`src/rtl/tag_sched_ctrl.sv`:
```
// Scheduler between the instruction decoder and the double-buffer tag allocator.
// Issues tag requests, tracks pending compute/store phases, flushes and reports completion.
module tag_sched_ctrl #(
    parameter int NUM_TAGS  = 2,
    parameter int TAG_W     = $clog2(NUM_TAGS),
    parameter int BLK_CNT_W = 16,
    parameter int CNT_W     = 8
) (
    input  logic                 clk,
    input  logic                 reset,
    input  logic                 start,
    input  logic [BLK_CNT_W-1:0] num_blocks,
    input  logic                 instr_valid,
    input  logic                 instr_reuse,
    output logic                 instr_ready,
    output logic                 tag_req,
    output logic                 tag_reuse,
    input  logic                 tag_ready,
    input  logic [TAG_W-1:0]     tag,
    input  logic                 compute_tag_done,
    input  logic                 stmem_tag_done,
    output logic                 block_done,
    output logic [TAG_W-1:0]     last_tag,
    output logic                 busy,
    output logic                 done,
    output logic                 err
);

    typedef enum logic [2:0] {
        IDLE,
        ISSUE,
        WAIT_CMP,
        FLUSH,
        DRAIN,
        FIN
    } state_t;

    state_t               state;
    logic [BLK_CNT_W-1:0] blk_left;
    logic [CNT_W-1:0]     cmp_pend;
    logic [CNT_W-1:0]     st_pend;
    logic                 first_flag;

    logic                 reuse_eff;
    logic                 gate;
    logic                 accept;
    logic [CNT_W-1:0]     cmp_nxt;
    logic [CNT_W-1:0]     st_nxt;
    logic                 cmp_err;
    logic                 st_err;

    // Saturating up/down step: returns {error, next}; the counter holds on error.
    function automatic logic [CNT_W:0] cnt_step(
        input logic [CNT_W-1:0] c,
        input logic             inc,
        input logic             dec
    );
        logic [CNT_W:0] r;
        r = {1'b0, c};
        case ({inc, dec})
            2'b10: r = (&c) ? {1'b1, c} : {1'b0, c + CNT_W'(1)};
            2'b01: r = (c == '0) ? {1'b1, c} : {1'b0, c - CNT_W'(1)};
            default: r = {1'b0, c};
        endcase
        return r;
    endfunction

    always_comb begin
        reuse_eff   = instr_reuse & ~first_flag;
        gate        = tag_ready & (reuse_eff | (st_pend < CNT_W'(NUM_TAGS)));
        accept      = (state == ISSUE) & instr_valid & gate;
        tag_req     = accept;
        instr_ready = accept;
        tag_reuse   = accept & reuse_eff;
        {cmp_err, cmp_nxt} = cnt_step(cmp_pend, accept, compute_tag_done);
        {st_err, st_nxt}   = cnt_step(st_pend, accept & ~reuse_eff, stmem_tag_done);
    end

    always_ff @(posedge clk or posedge reset) begin
        if (reset) begin
            state      <= IDLE;
            blk_left   <= '0;
            cmp_pend   <= '0;
            st_pend    <= '0;
            first_flag <= 1'b0;
            last_tag   <= '0;
            block_done <= 1'b0;
            busy       <= 1'b0;
            done       <= 1'b0;
            err        <= 1'b0;
        end else begin
            block_done <= 1'b0;
            done       <= 1'b0;
            if (state != IDLE) begin
                cmp_pend <= cmp_nxt;
                st_pend  <= st_nxt;
                if (cmp_err | st_err)
                    err <= 1'b1;
            end
            unique case (state)
                IDLE: begin
                    if (start) begin
                        blk_left   <= num_blocks;
                        err        <= 1'b0;
                        first_flag <= 1'b1;
                        cmp_pend   <= '0;
                        st_pend    <= '0;
                        busy       <= 1'b1;
                        if (num_blocks != '0) begin
                            state <= ISSUE;
                        end else begin
                            state <= FIN;
                            done  <= 1'b1;
                        end
                    end
                end
                ISSUE: begin
                    if (accept) begin
                        last_tag   <= tag;
                        blk_left   <= blk_left - BLK_CNT_W'(1);
                        first_flag <= 1'b0;
                        if (blk_left == BLK_CNT_W'(1))
                            state <= WAIT_CMP;
                    end
                end
                WAIT_CMP: begin
                    if (cmp_pend == '0) begin
                        state      <= FLUSH;
                        block_done <= 1'b1;
                    end
                end
                FLUSH: begin
                    state <= DRAIN;
                end
                DRAIN: begin
                    if (st_pend == '0) begin
                        state <= FIN;
                        done  <= 1'b1;
                    end
                end
                FIN: begin
                    state <= IDLE;
                    busy  <= 1'b0;
                end
                default: begin
                    state <= IDLE;
                    busy  <= 1'b0;
                end
            endcase
        end
    end

endmodule

```
`config.mk`:
```
export PLATFORM = ihp-sg13g2
export DESIGN_NAME = tag_sched_ctrl
export DESIGN_NICKNAME = d
export VERILOG_FILES = /design/src/rtl/tag_sched_ctrl.sv
export SDC_FILE = /design/constraint.sdc
export NUM_CORES = 1
export LEC_CHECK = 0
export BUFFER_PORTS_ARGS = -buffer_cell sg13g2_buf_2
export CORE_MARGIN = 20
export CORE_UTILIZATION = 60
export CTS_CLUSTER_SIZE = 7
export DETAILED_ROUTE_END_ITERATION = 10
export PLACE_DENSITY = 0.83
export SLEW_MARGIN = 20
export SYNTH_ARGS = -nofsm -noshare
export SYNTH_HDL_FRONTEND = slang
export SYNTH_SLANG_ARGS = --single-unit
```
`constraint.sdc`:
```
create_clock -name clk -period 3.56 [get_ports clk]
set_input_delay 0.178 -clock clk [delete_from_list [all_inputs] [get_ports clk]]
set_output_delay 0.178 -clock clk [all_outputs]
set_load 0.02 [all_outputs]
```
==> results of run 1 <==
## metrics by stage
step	setup slack (ns)	std cells	utilization	total power, uW
2_1_floorplan	2.350	339	-	1523
3_3_place_gp	2.001	374	0.6591	1651
3_5_place_dp	1.994	374	0.6591	1684
4_1_cts	1.983	390	0.6806	1895
5_1_grt	1.825	390	0.6806	2019
6_report	1.963	390	0.6806	1908
## cells in the mapped netlist, types with 5 or more instances
cell,n
and3_1,7
nand2_1,22
nor2b_1,6
buf_2,5
nor3_1,17
dfrbpq_1,41
nor4_1,7
a22oi_1,17
nor2_1,20
nand3_1,11
nand4_1,13
nand2b_1,6
inv_1,20
buf_1,6
a21oi_1,30
and2_1,11
o21ai_1,45
a21o_1,11
## power breakdown
part	internal [uW]	switching, uW
clock network	99.0	115
registers	868	118
logic	265	442
total	1230	676
## placed cells by master (no fill, tap or decap), types with 3 or more instances in the layout
| master | netlist | layout |
|---|---|---|
| a21o_1 | 11 | 11 |
| buf_2 | 5 | 32 |
| dfrbpq_1 | 41 | 41 |
| a21oi_1 | 30 | 30 |
| and3_1 | 7 | 7 |
| a221oi_1 | 4 | 4 |
| nand4_1 | 13 | 13 |
| buf_4 | 3 | 9 |
| mux2_1 | 4 | 4 |
| or2_1 | 4 | 4 |
| inv_1 | 20 | 27 |
| nor4_1 | 7 | 7 |
| nor2b_1 | 6 | 6 |
| a22oi_1 | 17 | 17 |
| nor3_1 | 17 | 17 |
| nor2_1 | 20 | 20 |
| nand2b_1 | 6 | 6 |
| and4_1 | 3 | 3 |
| o21ai_1 | 45 | 45 |
| nor2_2 | 3 | 3 |
| nand3b_1 | 4 | 4 |
| nand3_1 | 11 | 11 |
| nand2_1 | 22 | 22 |
| nor3_2 | 3 | 3 |
| buf_1 | 6 | 19 |
| and2_1 | 11 | 11 |
| nand2_2 | 3 | 3 |
| a21oi_2 | 4 | 4 |
## cell type report
class	count	share of cell area
clock buffer	9	0.02446
timing repair buffer	51	0.08019
clock inverter	7	0.007136
inverter	20	0.02039
multi-input combinational	262	0.4917
sequential	41	0.3761
## cells by family (layout without fill, tap and decap cells)
kind of cell / Yosys count / in the layout / share of synthesized area
AOI/OAI and AO/OA: 111 / 111 / 0.2277
buffers and inverters: 36 / 87 / 0.05861
and+or+nand+nor: 145 / 145 / 0.2850
xor gates and xnor gates: 2 / 2 / 0.005898
muxes: 4 / 4 / 0.01475
DFF: 41 / 41 / 0.4081
## path summary, 6_finish.rpt
check | to | from
max in group asynchronous | done | reset
min in group asynchronous | st_pend[1] | reset
worst min-delay path | blk_left[0] | num_blocks[0]
worst min register to register | first_flag | first_flag
worst max register to register | blk_left[12] | state[0]
worst max-delay path | blk_left[12] | state[0]
## critical path, cell delays in order (launching register included)
cell      delay [ns]
dfrbpq_1        0.23
buf_1           0.16
nor3_2          0.24
nand2_1         0.31
nand2_2         0.18
buf_1           0.20
a21oi_1         0.10
a21oi_1         0.08
## layer usage
metal / up-vias / GRT usage / routed length [um]
Metal5: - / 0 / 26
Metal4: 4 / 0 / 429
Metal3: 93 / 0.1316 / 4657
Metal2: 1250 / 0.2067 / 4935
Metal1: 1363 / - / -
## flip-flops by register name (all words and copies together), names as in the netlist
| name | count |
|---|---|
| st_pend | 8 |
| cmp_pend | 8 |
| block_done | 1 |
| first_flag | 1 |
| done | 1 |
| blk_left | 16 |
| last_tag | 1 |
| state | 3 |
| busy | 1 |
| err | 1 |
==> results.md, run 1 <==
* DRT antenna net count at 0
* Max Cap Viol at 0
* CTS tree: built
* Final Cycle Share at 0.4487
* Gr ovfl total at 0
* FF-to-FF path depth at 7
* Final Max Slew Viols at 0
* P_leak at 0.1799 uW
* Clock Tree Buf Depth at 2
* Sequential cell area at 2009 sq um
* Synthesized flop and latch total at 41
* Gr usage total at 0.08222
* Syn nets at 364
* Synth unique cells at 33
* Row count at 23
* Routability cong. at 0.5146
* Fraction of layout cells with a size suffix above 1 at 0.1436
* Wire per inst at 25.76 um
* Worst Path Required at 3.66 ns
* Port Buffer Count at 32
* Worst-path maximum fanout at 8
* Avg Cell Area, Syn at 14.52 sq um
* Final number of hold-violating endpoints at 0
* TritonCTS buffer count at 9
* Worst min-delay path class: input port to flop
* Clock skew at 0.01012 ns
* Drt drc at 0
* Initial Util at 0.6274
* VDD IR-drop max at 3.104 mV
* Nets at 410
* Placed inst area at 5171 sq um
* Worst rel slew slack at 0.8189
* DRT Pass-1 Iters at 4
* Die Ht at 130.6 um
* Fin Hold WS at 0.1397 ns
* Pwr Density at 357.3 nW/um^2
* H-tree depth at 3
* Syn Inst Count at 339
* Prevailing post-synth register cell: dfrbpq_1
* Post-CTS Setup Bufs at 0
* First-pass GRT wire length at 16,350 um
* Seq/Total Area, Yosys at 0.4081
* Cell area after synthesis at 4922 sq um
* Root buf cell: buf_4
* Slew @ Worst Pin at 0.4541 ns
* Status: finished, final reports clean
* I/O Pins at 33
* Largest net degree at the start of global routing at 9
* Sink Count at 41
* Yosys warns at 1
* Top-area cell type share of the netlist area at 0.4081
* Worst skew pair latency at 0.23 ns
* Clock-pin slew on the worst setup and hold paths at 0.05 ns
* DIE AREA at 17,050 sq um
* Fin crit period at 1.597 ns
* Final instance area at 5340 sq um
* Pins over their fanout limit at 0
* Final wirelength at 10,050 um
* Main area contributors after synthesis: dfrbpq_1 (41%), o21ai_1 (8.3%), a21oi_1 (5.5%), a22oi_1 (3.7%), nand2_1 (3.2%)
* Crit path DAT at 1.70 ns
* Worst Hold Path Cells at 3
* Hpwl dp at 7736 um
* P&R area growth vs syn at 8.478%
* Vias in the first global route at 2,692
* Fillers at 399
* Iter 0 DRT Violations at 253
* Setup crit start kind: flop
* # diodes at 0
* Setup TNS at 0 ns
* Multi-input logic area at 2625 sq um
* Via density at 6.949
* Flop2flop setup slack at 1.96 ns
* Setup violators final at 0
* F_max at 626.1 MHz
* Initial antenna violation count at 0
* Die extent in x at 130.6 um
* Tap Cells at 0
* Cell taking the most area after synthesis: dfrbpq_1
* Unrepaired setup endpoints after global routing: no
* Hold_buf cts at 0
* Core area at 7845 sq um
* Routed via count at 2,710
* Kind of critical path: flop to flop
* # resized after CTS at 0
* Element type at the critical path end: flop
(Power assumes the default switching activity.)
==> run 2, diff against run 1 <==
--- a/config.mk
+++ b/config.mk
@@ -7,10 +7,10 @@
 export LEC_CHECK = 0
 export BUFFER_PORTS_ARGS = -buffer_cell sg13g2_buf_2
 export CORE_MARGIN = 20
-export CORE_UTILIZATION = 60
+export CORE_UTILIZATION = 53
 export CTS_CLUSTER_SIZE = 7
 export DETAILED_ROUTE_END_ITERATION = 10
-export PLACE_DENSITY = 0.83
+export PLACE_DENSITY = 0.77
 export SLEW_MARGIN = 20
 export SYNTH_ARGS = -nofsm -noshare
 export SYNTH_HDL_FRONTEND = slang
==> constraint.sdc (replaced) <==
create_clock -name clk -period 1.3 [get_ports clk]
set_input_delay 0.065 -clock clk [delete_from_list [all_inputs] [get_ports clk]]
set_output_delay 0.065 -clock clk [all_outputs]
set_load 0.02 [all_outputs]
==> run 2 against run 1 <==
Global-route usage shrank 0.073 points. Design area grew 11%. Non-clock buffer count grew 61. Final cell count grew 16%. Count of clock-buffer cells in the layout is the same. Fmax grew 21%. Register-to-register slack lost 2.0 ns. Critical path depth shrank 1. Combinational power grew to 3.4 times the previous value. Utilization grew 0.13 points. The flow now finishes with violations (setup timing). Wire length grew 11%. Die area grew 9.1%. Critical path type unchanged. Critical endpoint is now st_pend[0].
==> results.md, run 2 (synthesis results as in run 1) <==
* Commonest non-fill, non-tap cell in the layout: buf_1
* Leading registers by flop count: blk_left (16), cmp_pend (8), st_pend (8)
* Gr usage total at 0.08149 (-0.0007323)
* Initial antenna violation count at 0 (unchanged)
* Final instance area at 5939 sq um (+11%)
* Max Cap Viol at 0 (unchanged)
* Commonest non-fill, non-tap cells in the layout: buf_1 (60), buf_2 (46), o21ai_1 (45)
* Vias in the first global route at 2,859 (+6.2%)
* Tap Cells at 0 (unchanged)
* Die extent in x at 136.4 um (+4.4%)
* Worst min-delay path class: input port to flop
* Final wirelength at 11,150 um (+11%)
* Placed instance count at 407 (+8.8%)
* P&R area growth vs syn at 20.64%
* Flop2flop setup slack at -0.02 ns (-1.99 ns)
* Routed via count at 3,019 (+11%)
* Status: finished with violations
* Port Buffer Count at 32 (unchanged)
* Fin crit period at 1.323 ns (-0.2741 ns)
* Max FFs per register at 16 (unchanged)
* Failing checks: setup timing
* Crit path DAT at 1.43 ns (-0.27 ns)
* Worst rel slew slack at 0.9027 (+0.08382)
* Placed inst area at 5463 sq um (+5.6%)
* Largest net degree at the start of global routing at 9 (unchanged)
* Worst skew pair latency at 0.23 ns (about the same)
* Most flop-heavy register: blk_left
* DRT antenna net count at 0 (unchanged)
* Hpwl dp at 8388 um (+8.4%)
* Core Util, Final at 0.6819 (+0.001255)
* Clock skew at 0.01001 ns (-0.0001116 ns)
* H-tree depth at 3 (unchanged)
* Initial Util at 0.5652 (-0.06222)
* Routability cong. at 0.5236 (+1.7%)
* Pins over their fanout limit at 0 (unchanged)
* Final Max Slew Viols at 0 (unchanged)
* Setup crit start kind: flop
* Worst-path maximum fanout at 4 (-4)
* Pwr Density at 955.8 nW/um^2 (+170%)
* Worst Path Required at 1.41 ns (-2.25 ns)
* Setup violators final at 1 (+1)
* Root buf cell: buf_4
* Via density at 6.694 (-3.7%)
* CTS tree: built
* Fraction of layout cells with a size suffix above 1 at 0.2084 (+0.06484)
* Element type at the critical path end: flop
* Core area at 8709 sq um (+11%)
* Hold_buf cts at 0 (unchanged)
* Slew @ Worst Pin at 0.2440 ns (-0.2102 ns)
* Non-Filler Instances at 451 (+16%)
* Unrepaired setup endpoints after global routing: yes
* TritonCTS buffer count at 9 (unchanged)
* DRT Pass-1 Iters at 4 (unchanged)
* Iter 0 DRT Violations at 210 (-17%)
* Clock Tree Buf Depth at 2 (unchanged)
* Final Cycle Share at 1.018 (+0.5691)
* VDD IR-drop max at 12.43 mV (+300%)
* Row count at 24 (+4.3%)
* Final number of hold-violating endpoints at 0 (unchanged)
* P_leak at 0.2050 uW (+14%)
* Final WS setup at -0.02310 ns (-1.986 ns)
* I/O Pins at 33 (unchanged)
* Die Ht at 136.4 um (+4.4%)
* Sink Count at 41 (unchanged)
* Kind of critical path: flop to flop
* Nets at 471 (+15%)
* F_max at 755.8 MHz (+21%)
* # diodes at 0 (unchanged)
* Clock-pin slew on the worst setup and hold paths at 0.05 ns (about the same)
* Drt drc at 0 (unchanged)
* Gr ovfl total at 0 (unchanged)
* Worst slack, placed at -0.009929 ns (-2.004 ns)
* Wire per inst at 24.73 um (-4.0%)
* First-pass GRT wire length at 17,040 um (+4.2%)
* DIE AREA at 18,600 sq um (+9.1%)
## run 2: cell count changes in the layout (fill, tap and decap cells not counted), moves of 2 or more
| cell | change |
|---|---|
| a21oi_2 | +2 |
| buf_1 | +41 |
| nor3_2 | +3 |
| nor3_1 | -3 |
| buf_4 | +3 |
| buf_2 | +14 |
| a21oi_1 | -2 |
| buf_8 | +3 |
| dfrbpq_2 | +6 |
| dfrbpq_1 | -6 |
## run 2: worst max-delay path, stage by stage, from the launching register on
cell	delay, ns
dfrbpq_2	0.20
nor4_2	0.21
buf_2	0.14
nand4_1	0.22
xnor2_1	0.16
a221oi_1	0.17
a21o_1	0.11
## run 2: power breakdown
group	internal (uW)	switching, uW
clock	271	325
sequential	2390	286
combinational	1010	1390
## run 2: layout make-up
type                    instances  area [sq um]
multi-input cells             262          2673
clock inverters                 7         38.10
repair buffers                112         967.1
inverters                      20         110.7
fillers                       452          2771
flip-flops and latches         41          2019
clock buffers                   9         130.6
## run 2: repair_timing
item	in CTS	in global routing
endpoints found under the setup margin	6	32
pin swaps	1	16
resized for setup	3	22
setup buffers	0	28
## run 2: stage by stage
step | power (uW) | hold slack [ns] | TNS (ns)
floorplan | 4172 | 0.1672 | 0
global placement | 4722 | 0.2557 | 0
detailed placement | 4826 | 0.2625 | -0.009929
CTS | 5446 | 0.01091 | 0
global route | 6000 | 0.008099 | -0.5822
finish | 5676 | 0.01783 | -0.02310
## run 2: metal layers
layer,track usage,share of wire,routed length [um],vias to the layer above
Metal3,0.1257,0.42,4690,152
Metal5,0,0,0,-
Metal1,-,-,-,1483
Metal4,0.004894,0.068,756,0
Metal2,0.2056,0.51,5704,1384
## run 2: worst paths after layout
path,start,endpoint,cells past startpoint
min,num_blocks[0],blk_left[0],3
max,st_pend[4],st_pend[0],6
max reg2reg,st_pend[4],st_pend[0],6
max in group asynchronous,reset,blk_left[8],4
min in group asynchronous,reset,st_pend[1],2
min reg2reg,err,err,2
==> run 3, diff against run 2 <==
--- a/config.mk
+++ b/config.mk
@@ -7,10 +7,10 @@
 export LEC_CHECK = 0
 export BUFFER_PORTS_ARGS = -buffer_cell sg13g2_buf_2
 export CORE_MARGIN = 20
-export CORE_UTILIZATION = 53
+export CORE_UTILIZATION = 45
 export CTS_CLUSTER_SIZE = 7
 export DETAILED_ROUTE_END_ITERATION = 10
-export PLACE_DENSITY = 0.77
+export PLACE_DENSITY = 0.67
 export SLEW_MARGIN = 20
 export SYNTH_ARGS = -nofsm -noshare
 export SYNTH_HDL_FRONTEND = slang
==> run 3 against run 2 <==
The run now ends clean. Clock power is 3.9% lower. Register-to-register slack improved by 0.03 ns. Combinational power about the same. Setup slack improved by 0.025 ns. Utilization fell by 10 points. Via count decreased by 4.4%. Global-route usage down 1.4 points. Total power fell by 0.30%. Wire length down 4.3%. Sequential share of layout area is 0.16 points higher. Largest cell class unchanged. Highest routed layer unchanged.
==> results.md, run 3 (synthesis results as in run 1) <==
* DR WL Metal4 at 357 um (-53%)
* P_leak at 0.2952 uW (+44%)
* Int Pwr at 3702 uW (+0.80%)
* Final instance area at 5906 sq um (-0.55%)
* Initial Util at 0.4809 (-0.08435)
* Placed inst area at 5492 sq um (+0.53%)
* CP peak stage delay at 0.24 ns (+0.02 ns)
* Drt drc at 0 (unchanged)
* Worst Path Required at 1.39 ns (-0.02 ns)
* Gr ovfl total at 0 (unchanged)
* Gr usage total at 0.06703 (-0.01446)
* Root buf cell: buf_4
* Worst skew pair latency at 0.22 ns (about the same)
* Leading registers by flop count: blk_left (16), cmp_pend (8), st_pend (8)
* Setup crit start kind: flop
* Clock-pin slew on the worst setup and hold paths at 0.05 ns (about the same)
* Sequential cell area at 2018 sq um (about the same)
* Flop2flop setup slack at 0.002 ns (+0.03 ns)
* F_max at 770.4 MHz (+1.9%)
* Sink Count at 41 (unchanged)
* Tap Cells at 0 (unchanged)
* First-pass GRT wire length at 16,560 um (-2.8%)
* Element type at the critical path end: flop
* TritonCTS buffer count at 9 (unchanged)
* Hold Startpoint: num_blocks[0]
* Final Cycle Share at 0.9984 (-0.01934)
* Routed via count at 2,887 (-4.4%)
* Worst-path maximum fanout at 4 (unchanged)
* Status: finished, final reports clean
* I/O Pins at 33 (unchanged)
* Clock Tree Buf Depth at 2 (unchanged)
* Core area at 10,240 sq um (+18%)
* DRT Pass-1 Iters at 4 (unchanged)
* Clock skew at 0.008010 ns (-0.001995 ns)
* Worst Hold Path Cells at 3 (unchanged)
* H-tree depth at 3 (unchanged)
* Vias in the first global route at 2,887 (+0.98%)
* Worst rel slew slack at 0.8999 (-0.002832)
* Most flop-heavy register: blk_left
* DRT antenna net count at 0 (unchanged)
* Nets at 469 (-0.42%)
* Initial antenna violation count at 0 (unchanged)
* Pins over their fanout limit at 0 (unchanged)
* Worst Setup SP: blk_left[9]
* P&R area growth vs syn at 19.98%
* Hpwl dp at 8155 um (-2.8%)
* Wire per inst at 23.78 um (-3.8%)
* CTS tree: built
* Slowest cell on crit path: or4_1
* Via density at 6.430 (-3.9%)
* VDD IR-drop max at 11.00 mV (-11%)
* Slew @ Worst Pin at 0.2511 ns (+0.007100 ns)
* Final number of hold-violating endpoints at 0 (unchanged)
* Worst min-delay path class: input port to flop
* Placed instance count at 411 (+0.98%)
* Non-Filler Instances at 449 (-0.44%)
* DIE AREA at 20,910 sq um (+12%)
* Reg2reg start: blk_left[9]
* Row count at 26 (+8.3%)
* Port Buffer Count at 32 (unchanged)
* Commonest non-fill, non-tap cell in the layout: buf_1
* Net Sw Power at 1956 uW (-2.3%)
* Final Max Slew Viols at 0 (unchanged)
* Crit path DAT at 1.39 ns (-0.04 ns)
* Max FFs per register at 16 (unchanged)
* Fin crit period at 1.298 ns (-0.02515 ns)
* Sw Share at 0.3457 (-0.007171)
* Commonest non-fill, non-tap cells in the layout: buf_1 (59), o21ai_1 (45), buf_2 (45)
* Routability cong. at 0.5135 (-1.9%)
* Clock network power share at 0.101 (-0.004)
* Multi-input logic area at 2660 sq um (-0.48%)
* Kind of critical path: flop to flop
* Die Ht at 144.6 um (+6.0%)
* # diodes at 0 (unchanged)
* Setup violators final at 0 (-1)
* Unrepaired setup endpoints after global routing: yes
* Hold path endpoint: blk_left[0]
* RR Endpoint: state[1]
* Fillers at 594 (+31%)
* Logic gate share of total power at 0.428 (+0.005)
* Max Cap Viol at 0 (unchanged)
* WL Metal2 at 5320 um (-6.7%)
* Pwr Density at 958.2 nW/um^2 (+0.25%)
* Die extent in x at 144.6 um (+6.0%)
* Crit-path cells: or4_1, nor4_2, nand4_1, o21ai_1, nand3b_1, a21oi_1
* DR WL Metal3 at 4998 um (+6.6%)
* Largest net degree at the start of global routing at 9 (unchanged)
* Iter 0 DRT Violations at 174 (-17%)
* FF-to-FF path depth at 6 (unchanged)
* Final wirelength at 10,680 um (-4.3%)
* Fraction of layout cells with a size suffix above 1 at 0.1960 (-0.01243)
* Sequential share of power at 0.470 (about the same)
[run 3: cell count changes in the layout (fill, tap and decap cells not counted), sizes merged]
cell  previous run  this run
buf            121       119
[run 3: final cells by class]
type / instances / area share
Clock buffer: 9 / 0.02212
Clock inverter: 7 / 0.006452
Inverter: 20 / 0.01843
Multi-Input combinational cell: 262 / 0.4504
Sequential cell: 41 / 0.3416
Timing Repair Buffer: 110 / 0.1610
[run 3: power groups by stage]
stage	logic [uW]	registers [uW]	clock network (uW)
2_1_floorplan	1530	2640	0
3_3_place_gp	2150	2640	0
3_5_place_dp	2160	2660	0
4_1_cts	2190	2640	593
5_1_grt	2670	2690	638
6_report	2420	2660	574
[run 3: worst max-delay path, delay by kind of cell (launching register included)]
| kind | cells | cell delay [ns] |
|---|---|---|
| compound gates | 2 | 0.27 |
| flops | 1 | 0.20 |
| simple gates | 4 | 0.71 |
[run 3: per-stage QoR]
| stage | total power, uW | hold WS, ns | TNS (ns) | setup WS [ns] | utilization |
|---|---|---|---|---|---|
| CTS | 5418 | 0.003648 | 0 | 0.0008179 | 0.5532 |
| global route | 6001 | 0.007720 | -0.2169 | -0.1131 | 0.5769 |
| detailed placement | 4822 | 0.2529 | 0 | 0.01880 | 0.5365 |
| global placement | 4798 | 0.2470 | 0 | 0.02852 | 0.5365 |
| floorplan | 4172 | 0.1672 | 0 | 0.09042 | - |
| finish | 5659 | 0.01725 | 0 | 0.002043 | 0.5769 |
[run 3: how the worst max path moves through the flow]
| stage | endpoint | slack, ns | cells past startpoint |
|---|---|---|---|
| 2_1_floorplan | st_pend[5] | 0.09 | 8 |
| 3_3_place_gp | blk_left[8] | 0.03 | 7 |
| 3_5_place_dp | st_pend[5] | 0.02 | 6 |
| 4_1_cts | blk_left[11] | 0.0008 | 7 |
| 5_1_grt | state[1] | -0.11 | 6 |
| 6_report | state[1] | 0.002 | 6 |
[run 3: repair_timing]
| item | CTS | global route |
|---|---|---|
| pin swaps | 0 | 17 |
| hold buffers | 0 | 0 |
| setup buffers | 0 | 22 |
| endpoints found under the setup margin | 1 | 31 |
| gates resized for setup | 1 | 21 |
[run 3: routing by layer]
layer	share of wire	track usage	up-vias
Metal1	-	-	1483
Metal4	0.033	0	0
Metal3	0.47	0.1133	66
Metal2	0.50	0.1600	1338
Metal5	0	0	-
